`src/rtl/antisat_seq_lock_pkg.sv`:
```
// Shared types and helpers for the sequential Anti-SAT lock.
package antisat_pkg;

    localparam int ANTISAT_MODE_AND = 0;
    localparam int ANTISAT_MODE_NOR = 1;

    typedef enum logic {
        ST_LOAD,
        ST_ARMED
    } state_t;

    function automatic int key_cnt_w(input int width);
        return $clog2(2 * width);
    endfunction

endpackage

```
`src/rtl/antisat_seq_lock_if.sv`:
```
// Serial key-loading handshake between a key source (master) and the lock (slave).
interface antisat_seq_lock_if;

    logic key_bit;
    logic key_valid;
    logic key_ready;
    logic key_clear;
    logic key_loaded;

    modport master (
        output key_bit, key_valid, key_clear,
        input  key_ready, key_loaded
    );

    modport slave (
        input  key_bit, key_valid, key_clear,
        output key_ready, key_loaded
    );

endinterface

```
`src/rtl/antisat_seq_lock_core.sv`:
```
// Combinational Anti-SAT g/gbar pair; y is high only for the single x that defeats a wrong key.
module antisat_core
    import antisat_pkg::*;
#(
    parameter int WIDTH = 20,
    parameter int MODE  = ANTISAT_MODE_AND
) (
    input  logic [WIDTH-1:0] x,
    input  logic [WIDTH-1:0] kg,
    input  logic [WIDTH-1:0] kgb,
    output logic             y
);

    logic [WIDTH-1:0] a;
    logic [WIDTH-1:0] b;
    logic             g;
    logic             gbar;

    assign a = x ^ kg;
    assign b = x ^ kgb;

    generate
        if (MODE == ANTISAT_MODE_NOR) begin : g_nor
            assign g    = ~|a;
            assign gbar = |b;
        end else begin : g_and
            assign g    = &a;
            assign gbar = ~&b;
        end
    endgenerate

    assign y = g & gbar;

endmodule

```
`src/rtl/antisat_seq_lock.sv`:
```
// Sequential Anti-SAT lock: serial key load, corrupt-until-armed gating, PIPE-deep output pipeline.
module antisat_seq_lock
    import antisat_pkg::*;
#(
    parameter int WIDTH = 20,
    parameter int MODE  = ANTISAT_MODE_AND,
    parameter int PIPE  = 1
) (
    input  logic             clk,
    input  logic             rst_n,
    input  logic [WIDTH-1:0] x_in,
    input  logic             prot_in,
    output logic             prot_out,
    output logic             y_out,
    antisat_seq_lock_if.slave key_if
);

    localparam int KW = 2 * WIDTH;
    localparam int CW = key_cnt_w(WIDTH);
    localparam logic [CW-1:0] LAST_BEAT = CW'(KW - 1);

    state_t          state;
    state_t          state_next;
    logic [KW-1:0]   key_reg;
    logic [CW-1:0]   beat_cnt;
    logic            beat_ok;
    logic            y_core;
    logic            y_comb;
    logic [PIPE-1:0] prot_pipe;
    logic [PIPE-1:0] y_pipe;

    assign beat_ok = (state == ST_LOAD) && key_if.key_valid;

    always_ff @(posedge clk) begin
        if (!rst_n) begin
            state <= ST_LOAD;
        end else begin
            state <= state_next;
        end
    end

    always_comb begin
        state_next = state;
        case (state)
            ST_LOAD: begin
                if (key_if.key_clear) begin
                    state_next = ST_LOAD;
                end else if (beat_ok && (beat_cnt == LAST_BEAT)) begin
                    state_next = ST_ARMED;
                end
            end
            ST_ARMED: begin
                if (key_if.key_clear) begin
                    state_next = ST_LOAD;
                end
            end
            default: state_next = ST_LOAD;
        endcase
    end

    // A clear that coincides with a beat discards the beat.
    always_ff @(posedge clk) begin
        if (!rst_n || key_if.key_clear) begin
            key_reg  <= '0;
            beat_cnt <= '0;
        end else if (beat_ok) begin
            key_reg[beat_cnt] <= key_if.key_bit;
            beat_cnt          <= beat_cnt + CW'(1);
        end
    end

    assign key_if.key_ready  = (state == ST_LOAD) && rst_n;
    assign key_if.key_loaded = (state == ST_ARMED) && rst_n;

    antisat_core #(
        .WIDTH (WIDTH),
        .MODE  (MODE)
    ) u_core (
        .x   (x_in),
        .kg  (key_reg[WIDTH-1:0]),
        .kgb (key_reg[KW-1:WIDTH]),
        .y   (y_core)
    );

    assign y_comb = (state == ST_ARMED) ? y_core : 1'b1;

    // Free-running shift register; in-flight values are never altered by clear or arming.
    always_ff @(posedge clk) begin
        if (!rst_n) begin
            prot_pipe <= '0;
            y_pipe    <= '0;
        end else begin
            prot_pipe[0] <= prot_in ^ y_comb;
            y_pipe[0]    <= y_comb;
            for (int i = 1; i < PIPE; i++) begin
                prot_pipe[i] <= prot_pipe[i-1];
                y_pipe[i]    <= y_pipe[i-1];
            end
        end
    end

    assign prot_out = prot_pipe[PIPE-1];
    assign y_out    = y_pipe[PIPE-1];

endmodule

```
`src/flat_wrapper.sv`:
```
// flat-port wrapper written by rule: the top's interface ports become plain ports
module antisat_seq_lock_flat import antisat_pkg::*;
#(
    parameter int WIDTH = 20,
    parameter int MODE  = ANTISAT_MODE_AND,
    parameter int PIPE  = 1
)
  (clk, rst_n, x_in, prot_in, prot_out, y_out, key_if_key_bit, key_if_key_valid, key_if_key_clear, key_if_key_ready, key_if_key_loaded);
  antisat_seq_lock_if key_if_i ();
  input  logic clk;
  input  logic rst_n;
  input  logic [WIDTH-1:0] x_in;
  input  logic prot_in;
  output logic prot_out;
  output logic y_out;
  input wire logic [$bits(key_if_i.key_bit)-1:0] key_if_key_bit;
  input wire logic [$bits(key_if_i.key_valid)-1:0] key_if_key_valid;
  input wire logic [$bits(key_if_i.key_clear)-1:0] key_if_key_clear;
  output wire logic [$bits(key_if_i.key_ready)-1:0] key_if_key_ready;
  output wire logic [$bits(key_if_i.key_loaded)-1:0] key_if_key_loaded;
  assign key_if_i.key_bit = key_if_key_bit;
  assign key_if_i.key_valid = key_if_key_valid;
  assign key_if_i.key_clear = key_if_key_clear;
  assign key_if_key_ready = key_if_i.key_ready;
  assign key_if_key_loaded = key_if_i.key_loaded;
  antisat_seq_lock #(.WIDTH(WIDTH), .MODE(MODE), .PIPE(PIPE)) u_core (.clk(clk), .rst_n(rst_n), .x_in(x_in), .prot_in(prot_in), .prot_out(prot_out), .y_out(y_out), .key_if(key_if_i));
endmodule
```
`config.mk`:
```
export PLATFORM = ihp-sg13g2
export DESIGN_NAME = antisat_seq_lock_flat
export DESIGN_NICKNAME = d
export VERILOG_FILES = /design/src/rtl/antisat_seq_lock_pkg.sv /design/src/rtl/antisat_seq_lock_if.sv /design/src/rtl/antisat_seq_lock_core.sv /design/src/rtl/antisat_seq_lock.sv /design/src/flat_wrapper.sv
export SDC_FILE = /design/constraint.sdc
export NUM_CORES = 1
export LEC_CHECK = 0
export BUFFER_PORTS_ARGS = -buffer_cell sg13g2_buf_2
export CORE_UTILIZATION = 50
export CTS_BUF_LIST = sg13g2_buf_8
export DETAILED_ROUTE_END_ITERATION = 12
export GPL_ROUTABILITY_DRIVEN = 0
export PLACE_DENSITY = 0.81
export SYNTH_ARGS = -nofsm -noshare
export SYNTH_HDL_FRONTEND = slang
export SYNTH_SLANG_ARGS = --single-unit
```
`constraint.sdc`:
```
create_clock -name clk -period 1.2 [get_ports clk]
set_input_delay 0.24 -clock clk [delete_from_list [all_inputs] [get_ports clk]]
set_output_delay 0.24 -clock clk [all_outputs]
set_load 0.01 [all_outputs]
```
Yosys cells after proc, flatten, opt, wreduce, memory -nomap -nowiden
Cells that the tools add are included.
{"block": "word_totals", "regBits": 49, "input_bits": 26, "output_inout_bits": 4}
{"block": "classes", "n_addsub": 1, "n_lt_le_gt_ge": 2, "n_eq_ne": 1, "mux": 8, "n_bitwise": 5, "reduce_logical": 10}
{"cell": "bitwise mux 40 bit", "count": 1}
{"cell": "AND reduction 20 bit", "count": 2}
{"cell": "bitwise XOR 20 bit", "count": 2}
{"cell": "less-than comparator 6 x 7 -> 1 bit (second input constant)", "count": 1}
{"cell": "adder 6 x 1 -> 6 bit (second input constant)", "count": 1}
{"cell": "demux 1 bit (select 6 bit)", "count": 1}
{"cell": "equality test 6 bit (second input constant)", "count": 1}
{"cell": "greater-or-equal comparator 6 x 1 -> 1 bit (second input constant)", "count": 1}
{"cell": "logical AND 1 bit", "count": 5}
{"cell": "two-way mux 1 bit", "count": 5}
{"cell": "zero test 1 bit", "count": 2}
{"cell": "case mux 1 bit (2 select lines)", "count": 1}
{"cell": "AND 1 bit", "count": 1}
{"cell": "logical OR 1 bit", "count": 1}
{"cell": "inverter 1 bit", "count": 1}
{"cell": "bitwise XOR 1 bit", "count": 1}

Logic depth before layout (Yosys ltp)
Gate-level depths: netlist (run 1).
{"block": "logic_depth", "word_depth": 6, "mapped_depth": 6, "depth_no_buf": 6}

Modules after synthesis
From an unflattened synthesis (run 1), not the netlist that was laid out.
{"block": "unflattened", "cells_unflattened": 305, "hier_area_um2": 5461.3}
{"mod": "antisat_seq_lock", "n_inst": 1, "cells_each": 251, "area_per_inst_um2": 4726.5}
{"mod": "antisat_core", "n_inst": 1, "cells_each": 54, "area_per_inst_um2": 734.8}

Worst setup path after synthesis (run 1)
Ideal clock, no wire load.
{"block": "synth_path", "path_kind": "in2reg", "start": "input port key_if_key_valid", "end": "register u_core.key_reg[15]", "arrival_ns": 0.938, "setup_slack_ns": 0.142, "path_stages": 6, "path_cell_list": "nor2b_2 -> nand2_2 -> nor2_2 -> nand3_1 -> mux2_1 -> nor2b_1"}
{"block": "synth_via", "elab_chain_cells": 1}
{"element": "from (decl)", "line_no": "flat_wrapper.sv:17", "rtl": "input wire logic [$bits(key_if_i.key_valid)-1:0] key_if_key_valid;"}
{"element": "logical AND 1 bit", "line_no": "antisat_seq_lock.sv:32", "rtl": "assign beat_ok = (state == ST_LOAD) && key_if.key_valid;"}
{"element": "to (signal, indexed assignment)", "line_no": "antisat_seq_lock.sv:67", "rtl": "key_reg[beat_cnt] <= key_if.key_bit;"}
{"element": "to (decl)", "line_no": "antisat_seq_lock.sv:24", "rtl": "logic [KW-1:0] key_reg;"}
No other way between the ends.
A chain may end at the register's enable or synchronous reset.

Worst setup path in the final report (run 1)
{"block": "layout_path", "start": "register u_core.key_reg[32]", "end": "register u_core.prot_pipe, in the netlist u_core.prot_out"}
{"block": "layout_via", "elab_chain_cells": 6}
{"element": "bitwise XOR 20 bit", "line_no": "antisat_seq_lock_core.sv:20", "rtl": "assign b = x ^ kgb;"}
{"element": "AND reduction 20 bit", "line_no": "antisat_seq_lock_core.sv:28", "rtl": "assign gbar = ~&b;"}
{"element": "zero test 1 bit", "line_no": "antisat_seq_lock_core.sv:28"}
{"element": "AND 1 bit", "line_no": "antisat_seq_lock_core.sv:32", "rtl": "assign y = g & gbar;"}
{"element": "two-way mux 1 bit", "line_no": "antisat_seq_lock.sv:85", "rtl": "assign y_comb = (state == ST_ARMED) ? y_core : 1'b1;"}
{"element": "bitwise XOR 1 bit", "line_no": "antisat_seq_lock.sv:93", "rtl": "prot_pipe[0] <= prot_in ^ y_comb;"}
{"element": "to (signal, indexed assignment)", "line_no": "antisat_seq_lock.sv:96", "rtl": "prot_pipe[i] <= prot_pipe[i-1];"}
{"element": "to (decl)", "line_no": "antisat_seq_lock.sv:29", "rtl": "logic [PIPE-1:0] prot_pipe;"}
No other way between the ends.

==> results of run 1 <==
==> power by group <==
group	total (mW)	internal [mW]	switching [mW]
combinational	0.177	0.0683	0.108
clock	1.00	0.570	0.430
sequential	2.22	2.22	0.00368
==> Yosys cell counts <==
library cell	n
nor3_1	3
nand2_2	1
xnor2_1	15
and2_1	8
tiehi	1
nor3_2	1
xor2_1	30
buf_8	2
inv_1	1
or2_1	2
or2_2	1
buf_4	2
nand3_1	34
nor2b_2	1
nand4_1	9
nand2b_1	5
and3_1	1
nor2_2	2
a21oi_1	41
buf_1	13
nand2_1	22
nor2_1	20
nor2b_1	7
nor4_1	3
dfrbpq_1	49
o21ai_1	41
mux2_1	2
==> routing by layer <==
layer,wire (microns),track usage
Metal2,5190,0.214
Metal3,4430,0.124
Metal4,787,0.00409
Metal5,4,0
==> area by class of cell <==
type                    count  area, sq um
repair buffers             74          613
clock inverters             7         38.1
clock buffers               9          212
inverters                   1         5.44
flip-flops and latches     49         2410
fillers                   542         3700
tie cells                  49          356
multi-input cells         249         2530
==> cells in the final DEF (no fill, tap or decap), drive strengths merged, types with 5 or more instances in the layout <==
cell and n:
buf 83, tiehi 49, dfrbpq 49, o21ai 41, a21oi 41, nand3 34
xor2 30, nand2 23, nor2 22, xnor2 15, nand4 9, and2 8
inv 8, nor2b 8, nand2b 5
==> worst paths after layout <==
check	from	endpoint	slack, ns	depth (start not counted)
worst min-delay path	rst_n	u_core.y_out	0.25	2
worst max-delay path	u_core.key_reg[32]	u_core.prot_out	0.02	6
worst max register to register	u_core.key_reg[32]	u_core.prot_out	0.02	6
worst min register to register	u_core.key_reg[30]	u_core.key_reg[30]	0.32	2
==> kinds of logic (layout without fill, tap and decap cells) <==
family | after synthesis | count (layout) | share of synthesized area
buf+inv | 18 | 91 | 0.0347
other cells | 1 | 49 | 0.00143
simple gates | 120 | 120 | 0.208
xor+xnor | 45 | 45 | 0.129
flops | 49 | 49 | 0.473
compound gates | 82 | 82 | 0.147
mux | 2 | 2 | 0.00715
==> repair_timing <==
item                                   4_1_cts  5_1_grt
setup buffers                                0        1
gates resized for setup                      0       11
endpoints found under the hold margin        0        0
setup endpoints to repair                    0       10
==> metrics by stage <==
stage	total power, mW	setup slack [ns]	TNS, ns	util
floorplan	2.34	0.142	0	-
global placement	2.41	-0.0741	-0.0967	0.594
detailed placement	2.41	-0.121	-0.178	0.594
CTS	3.41	0.00773	0	0.619
global route	3.50	-0.0689	-0.0741	0.625
finish	3.40	0.0224	0	0.625
==> worst max-delay path, cell delays in order (launching register included) <==
cell	delay [ns]
dfrbpq_1	0.19
xnor2_1	0.11
nor4_1	0.20
nand3_1	0.17
nor3_2	0.15
mux2_1	0.20
nand4_1	0.04
==> results.md, run 1 <==
- Status: completed
- Post-synthesis cell type count: 27
- Syn Area/Cell: between 15 and 20 sq um
- Vias per cell: 5.96
- Area post-placement: between 0.005 and 0.006 sq mm
- # diodes: 0
- Worst-Skew Late Latency: 0.18 ns
- First-pass GRT wire length: 16.8 mm
- Synth-to-Final Area Change: 21.4%
- Core Box Area: ~0.0099 sq mm
- Pre-antenna DRT Iters: 4
- Post-DP HPWL: 8.12 mm
- CTS hold repair buffers: 0
- Sequential cell area fraction in the yosys report: 0.473
- Data arrival, critical path: 1.23 ns
- Antenna Nets Post-Route: 0
- Initial DRC count: 253
- Overall Global Routing Usage: 0.0828
- IO Pins: 30
- CP Class: reg2reg
- Cell Area, Synth: 0.00507 sq mm
- Final worst-path cycle share: 0.981
- Final hold violations: 0
- Die X: 136 microns
- Setup Viol. Count Final: 0
- Non-Filler Instances: 438
- Vias: around 2,600
- Gr ovfl total: 0
- Pwr per Cell Area: ~550 mW/mm^2
- Finished layout cell area: 0.00616 sq mm
- H-tree levels: 3
- IO buf count: 29
- Layout cell share with drive strength beyond 1: 0.142
- Drt total wl: around 10 mm
- CTS Buf Count: 9
- Synth top area cells: dfrbpq_1, xor2_1, a21oi_1
- Clk slew on worst S/H paths: 0.03 ns
- Routed len/inst: roughly 24 microns
- Critical Path Fanout Max: 2
- Clock skew: between 0.004 and 0.005 ns
- Die area: 0.0184 sq mm
- RSZ-0062 raised after global routing: yes
- DIE HEIGHT: roughly 140 microns
- Synth top area share: 0.473
- Clock buffer depth: 2
- Max reg flops: 40
- Least-Margin Pin Slew: around 0.21 ns
- WHS: 0.250 ns
- Crit. End Element: flip-flop
- Req. time, crit path: 1.25 ns
- Clk root buf: buf_8
- Setup crit start kind: flip-flop
- # rows: 26
- Leak: about 250 nW
- Post-Place Cells: 421
- Fmax: about 850 MHz
- Max-fanout violation count: 0
- Syn Inst Count: 317
- # nets final: 459
- Yosys warns: 1
- Max_slew headroom: 0.917
- Max Slew Vio Count: 0
- # DRC: 0
- CTS tree: done
- Worst ir drop on vdd: 4830 uV
- Yosys reg bits: between 40 and 50
- Largest net degree at the start of global routing: 9
- Sink count of the clock tree: 49
- Hold WC Path Type: in2reg
- Synth area leader: dfrbpq_1
- MaxCap Viol Count: 0
- Vias in the first global route: 2,612
- Well tap count: 0
- Initial core utilization: 0.515
- Initial antenna violation count: 0
- Fin crit period: approximately 1.2 ns
Note: power is estimated with default switching activity, not from simulation.
==> inputs of run 2 (changes only) <==
==> constraint.sdc (replaced) <==
create_clock -name clk -period 1.3 [get_ports clk]
set_input_delay 0.26 -clock clk [delete_from_list [all_inputs] [get_ports clk]]
set_output_delay 0.26 -clock clk [all_outputs]
set_load 0.01 [all_outputs]
==> run 2 against run 1 <==
Non-clock buffer count shrank 7. Design area shrank 1.8%. Largest power group unchanged. Sequential share of layout area grew 0.60 points. Flip-flop and latch count is the same. Cell count shrank 1.6%. Total power shrank 7.9%. Die area is the same. Fmax shrank 5.6%. Critical endpoint unchanged. Via count shrank 2.8%. Critical path depth is the same.
==> results.md, run 2 (synthesized netlist as in run 1, its figures left out) <==
- Status: completed (unchanged)
- CTS Buf Count: 9 (unchanged)
- Largest net degree at the start of global routing: 9 (unchanged)
- Max Slew Vio Count: 0 (unchanged)
- Setup crit start kind: flip-flop (unchanged)
- DIE HEIGHT: 136 microns (unchanged)
- Clock buffer depth: 2 (unchanged)
- Slowest-stage cell, CP: nor4_1 (unchanged)
- MaxCap Viol Count: 0 (unchanged)
- Metal4 wire len: 383 microns (was 787 microns)
- Reg2reg start: u_core.key_reg[35] (was u_core.key_reg[32])
- Initial antenna violation count: 0 (unchanged)
- Initial DRC count: 199 (was 253)
- Family with the most delay on the worst path: simple AND/OR/NAND/NOR gates (unchanged)
- Well tap count: 0 (unchanged)
- Least-Margin Pin Slew: 0.309 ns (was 0.209 ns)
- Max_slew headroom: 0.877 (was 0.917)
- Data arrival, critical path: 1.31 ns (was 1.23 ns)
- Final hold violations: 0 (unchanged)
- IO buf count: 29 (unchanged)
- Routed len/inst: 23.5 microns (was 23.8 microns)
- Die X: 136 microns (unchanged)
- CP Class: reg2reg (unchanged)
- Clock skew: 0.00239 ns (was 0.00404 ns)
- CTS hold repair buffers: 0 (unchanged)
- Buf+Inv Stages, Crit Path: 0 (unchanged)
- CP cell instances: xnor2_1 > nor4_1 > nand3_1 > nor3_2 > mux2_1 > nand4_1 (unchanged)
- Layout cell share with drive strength beyond 1: 0.114 (was 0.142)
- IO Pins: 30 (unchanged)
- CP max stage delay: 0.23 ns (was 0.20 ns)
- Area post-placement: 0.00580 sq mm (was 0.00586 sq mm)
- # rows: 26 (unchanged)
- Vias in the first global route: 2,632 (was 2,612)
- Vias per cell: 5.89 (was 5.96)
- Start point of the critical path: u_core.key_reg[35] (was u_core.key_reg[32])
- Vias: 2,538 (was 2,612)
- Pre-antenna DRT Iters: 4 (unchanged)
- Die area: 0.0184 sq mm (unchanged)
- CTS tree: done (unchanged)
- Synth-to-Final Area Change: 19.2% (was 21.4%)
- Antenna Nets Post-Route: 0 (unchanged)
- Leak: 263 nW (was 252 nW)
- Post-CTS setup buffers: 0 (unchanged)
- First-pass GRT wire length: 16.3 mm (was 16.8 mm)
- # DRC: 0 (unchanged)
- Critical Path Fanout Max: 2 (unchanged)
- Pwr per Cell Area: 517 mW/mm^2 (was 551 mW/mm^2)
- Wire length on Metal3: 4.43 mm (about the same)
- Max reg flops: 40 (unchanged)
- Clk root buf: buf_8 (unchanged)
- RSZ-0062 raised after global routing: no (was yes)
- Post-Place Cells: 415 (was 421)
- Footprint of the multi-input gates: 0.00249 sq mm (was 0.00253 sq mm)
- # diodes: 0 (unchanged)
- Setup Viol. Count Final: 0 (unchanged)
- Final worst-path cycle share: 0.959 (was 0.981)
- Most frequent cells in the layout: dfrbpq_1, tiehi, o21ai_1, a21oi_1 (was tiehi, dfrbpq_1, o21ai_1, a21oi_1, buf_1)
- DRT Metal2 WL: 5.31 mm (was 5.19 mm)
- Sink count of the clock tree: 49 (unchanged)
- Crit. End Element: flip-flop (unchanged)
- Setup TNS: 0 ns (unchanged)
- Hold WC Path Type: in2reg (unchanged)
- Fmax: 802 MHz (was 849 MHz)
- Max-fanout violation count: 0 (unchanged)
- Non-Filler Instances: 431 (was 438)
- Drt total wl: 10.1 mm (was 10.4 mm)
- Post-cts gate resize count: 0 (unchanged)
- Worst ir drop on vdd: 5010 uV (was 4830 uV)
- Min-delay src: rst_n (unchanged)
- Fin crit period: 1.25 ns (was 1.18 ns)
- Overall Global Routing Usage: 0.0813 (was 0.0828)
- Clk slew on worst S/H paths: 0.03 ns (about the same)
- Gr ovfl total: 0 (unchanged)
- Finished layout cell area: 0.00605 sq mm (was 0.00616 sq mm)
- Post-DP HPWL: 7.93 mm (was 8.12 mm)
- H-tree levels: 3 (unchanged)
- Req. time, crit path: 1.36 ns (was 1.25 ns)
- # nets final: 452 (was 459)
- Register area: 0.00240 sq mm (was 0.00241 sq mm)
- Initial core utilization: 0.515 (unchanged)
- Worst-Skew Late Latency: 0.18 ns (about the same)
- Core Box Area: 0.00986 sq mm (unchanged)
- # fillers: 535 (was 542)
run 2: cell types whose count changed in the layout (fill, tap and decap cells not counted), moves of 2 or more:
cell / delta
dfrbpq_2: -4
nand2_1: +2
buf_1: -5
buf_4: -2
nand2_2: -2
dfrbpq_1: +4
run 2: metal layers:
layer   share of wire  GRT usage  vias to the layer above
Metal5              0          0                        -
Metal4          0.038    0.00332                        0
Metal3           0.44      0.123                       68
Metal2           0.52      0.209                     1164
Metal1              -          -                     1306
run 2: where the power goes:
| group | internal, mW | total, mW | switching (mW) |
|---|---|---|---|
| Sequential | 2.05 | 2.05 | 0.00330 |
| Combinational | 0.0609 | 0.157 | 0.0959 |
| Clock | 0.526 | 0.924 | 0.398 |
run 2: layout make-up:
type,instances,share of cell area
Multi-Input combinational cell,249,0.412
Inverter,1,0.000900
Tie cell,49,0.0588
Clock buffer,9,0.0351
Sequential cell,49,0.397
Clock inverter,7,0.00630
Timing Repair Buffer,67,0.0906
run 2: worst paths after layout:
check | slack [ns] | cells after the start | to
max | 0.05 | 6 | u_core.prot_out
min | 0.26 | 2 | u_core.y_out
max reg2reg | 0.05 | 6 | u_core.prot_out
min reg2reg | 0.32 | 2 | u_core.key_reg[30]
run 2: stage by stage:
stage	hold WS (ns)	setup WS (ns)	power [mW]	utilization
3_5_place_dp	0.310	-0.0476	2.22	0.588
3_3_place_gp	0.305	-0.000860	2.22	0.588
4_1_cts	0.252	0.0899	3.14	0.614
6_report	0.262	0.0528	3.13	0.614
5_1_grt	0.257	0.000515	3.22	0.614
2_1_floorplan	0.292	0.222	2.16	-
==> inputs of run 3 (changes only) <==
--- a/config.mk
+++ b/config.mk
@@ -5,12 +5,12 @@
 export SDC_FILE = /design/constraint.sdc
 export NUM_CORES = 1
 export LEC_CHECK = 0
-export BUFFER_PORTS_ARGS = -buffer_cell sg13g2_buf_2
 export CORE_UTILIZATION = 50
 export CTS_BUF_LIST = sg13g2_buf_8
 export DETAILED_ROUTE_END_ITERATION = 12
+export DONT_BUFFER_PORTS = 1
 export GPL_ROUTABILITY_DRIVEN = 0
-export PLACE_DENSITY = 0.81
+export PLACE_DENSITY = 0.77
 export SYNTH_ARGS = -nofsm -noshare
 export SYNTH_HDL_FRONTEND = slang
 export SYNTH_SLANG_ARGS = --single-unit
==> run 3 against run 2 <==
Critical path depth did not move. Critical path type unchanged. Utilization fell by 3.0 points. Clock skew rose by 0.00052 ns. First-iteration DRC count did not move.
==> results.md, run 3 (synthesized netlist as in run 1, its figures left out) <==
- Status: completed (unchanged)
- Net Sw Frac: 0.148 (was 0.159)
- Max-fanout violation count: 0 (unchanged)
- Setup TNS: 0 ns (unchanged)
- Routed len/inst: 25.5 microns (was 23.5 microns)
- Initial DRC count: 199 (unchanged)
- CTS Buf Count: 9 (unchanged)
- Switching power: 454 uW (was 497 uW)
- Clock buffer depth: 2 (unchanged)
- WHS: 0.171 ns (was 0.262 ns)
- Max reg flops: 40 (unchanged)
- # DRC: 0 (unchanged)
- Initial core utilization: 0.515 (unchanged)
- Seq pwr share: 0.670 (was 0.655)
- Max_slew headroom: 0.884 (was 0.877)
- Setup crit start kind: flip-flop (unchanged)
- Worst ir drop on vdd: 5240 uV (was 5010 uV)
- Largest net degree at the start of global routing: 41 (was 9)
- Clock skew: 0.00291 ns (was 0.00239 ns)
- Overall Global Routing Usage: 0.0791 (was 0.0813)
- MaxCap Viol Count: 0 (unchanged)
- Req. time, crit path: 1.35 ns (was 1.36 ns)
- IO Pins: 30 (unchanged)
- DIE HEIGHT: 136 microns (unchanged)
- Pre-antenna DRT Iters: 5 (was 4)
- Final worst-path cycle share: 0.918 (was 0.959)
- Data arrival, critical path: 1.25 ns (was 1.31 ns)
- Gr ovfl total: 0 (unchanged)
- CP Class: reg2reg (unchanged)
- Post-DP HPWL: 7.70 mm (was 7.93 mm)
- RSZ-0062 raised after global routing: no (unchanged)
- Setup Viol. Count Final: 0 (unchanged)
- Max Slew Vio Count: 0 (unchanged)
- Vias: 2,427 (was 2,538)
- CTS hold repair buffers: 0 (unchanged)
- Core Box Area: 0.00986 sq mm (unchanged)
- Vias per cell: 6.16 (was 5.89)
- Pint: 2.61 mW (was 2.63 mW)
- Drt total wl: 10.1 mm (about the same)
- End-of-flow core utilization: 0.584 (was 0.614)
- H-tree levels: 3 (unchanged)
- Antenna Nets Post-Route: 0 (unchanged)
- Pwr per Cell Area: 532 mW/mm^2 (was 517 mW/mm^2)
- Start point of the critical path: u_core.key_reg[28] (was u_core.key_reg[35])
- Initial antenna violation count: 0 (unchanged)
- Sink count of the clock tree: 49 (unchanged)
- IO buf count: 0 (was 29)
- CTS tree: done (unchanged)
- First-pass GRT wire length: 15.8 mm (was 16.3 mm)
- # diodes: 0 (unchanged)
- Clk root buf: buf_8 (unchanged)
- Die X: 136 microns (unchanged)
- Fin crit period: 1.19 ns (was 1.25 ns)
- Clk slew on worst S/H paths: 0.03 ns (about the same)
- Hold WC Path Type: in2reg (unchanged)
- # nets final: 415 (was 452)
- Well tap count: 0 (unchanged)
- Leak: 276 nW (was 263 nW)
- Reg2reg start: u_core.key_reg[28] (was u_core.key_reg[35])
- # rows: 26 (unchanged)
- Fmax: 838 MHz (was 802 MHz)
- Combinational Power Share: 0.033 (was 0.050)
- Clk pwr share: 0.298 (was 0.295)
- Least-Margin Pin Slew: 0.291 ns (was 0.309 ns)
- Layout cell share with drive strength beyond 1: 0.0558 (was 0.114)
- # fillers: 547 (was 535)
- Die area: 0.0184 sq mm (unchanged)
- Most frequent cells in the layout: dfrbpq_1, tiehi, o21ai_1, a21oi_1, nand3_1 (was dfrbpq_1, tiehi, o21ai_1, a21oi_1)
- Min-delay src: rst_n (unchanged)
- Crit. End Element: flip-flop (unchanged)
- Vias in the first global route: 2,404 (was 2,632)
- Final hold violations: 0 (unchanged)
- Worst-Skew Late Latency: 0.17 ns (was 0.18 ns)
- Synth-to-Final Area Change: 13.4% (was 19.2%)
- Critical Path Fanout Max: 2 (unchanged)
==> run 3: power by group through the flow <==
stage	Combinational [mW]	Clock, mW	Sequential (mW)
after floorplan	0.0899	0	2.07
after global placement	0.0960	0	2.07
after detailed placement	0.0956	0	2.07
after CTS	0.0961	0.931	2.05
after global routing	0.112	0.982	2.05
final	0.100	0.911	2.05
==> run 3: repair_timing <==
action                     4_1_cts  5_1_grt
resized for setup                0        1
setup buffers                    0        3
setup endpoints to repair        0        3
==> run 3: per-stage QoR <==
step           instance area, sq um  power [mW]  instances  worst slack, ns
3_3_place_gp                   5470        2.17        375           0.0723
5_1_grt                        5750        3.14        394           0.0164
6_report                       5750        3.06        394            0.107
3_5_place_dp                   5470        2.17        375           0.0360
2_1_floorplan                  5420        2.16        365            0.222
4_1_cts                        5720        3.08        391           0.0940
==> run 3: path summary, 6_finish.rpt <==
path,endpoint,slack [ns],depth (start not counted)
worst min-delay path,u_core.y_out,0.17,1
worst max register to register,u_core.prot_out,0.11,6
worst max-delay path,u_core.prot_out,0.11,6
worst min register to register,u_core.key_reg[25],0.32,2
==> run 3: layout make-up <==
cell class	instances	area, sq um	area share
repair buffers	30	245	0.0426
clock buffers	9	212	0.0369
multi-input cells	249	2500	0.434
inverters	1	5.44	0.000946
clock inverters	7	38.1	0.00662
flip-flops and latches	49	2400	0.417
tie cells	49	356	0.0618
==> run 3: worst max-delay path, cell delays in order, from the launching register on <==
cell and delay, ns:
dfrbpq_1 0.19, xnor2_1 0.11, nor4_1 0.21, nand3_1 0.16, nor3_2 0.17, mux2_1 0.19, nand4_1 0.04
==> run 3: per-layer routing <==
layer   wire length, microns  vias to the layer above  global-route usage
Metal1                     -                     1236                   -
Metal2                  4970                     1101               0.201
Metal3                  4470                       84               0.123
Metal4                   546                        6             0.00205
Metal5                    73                        -                   0
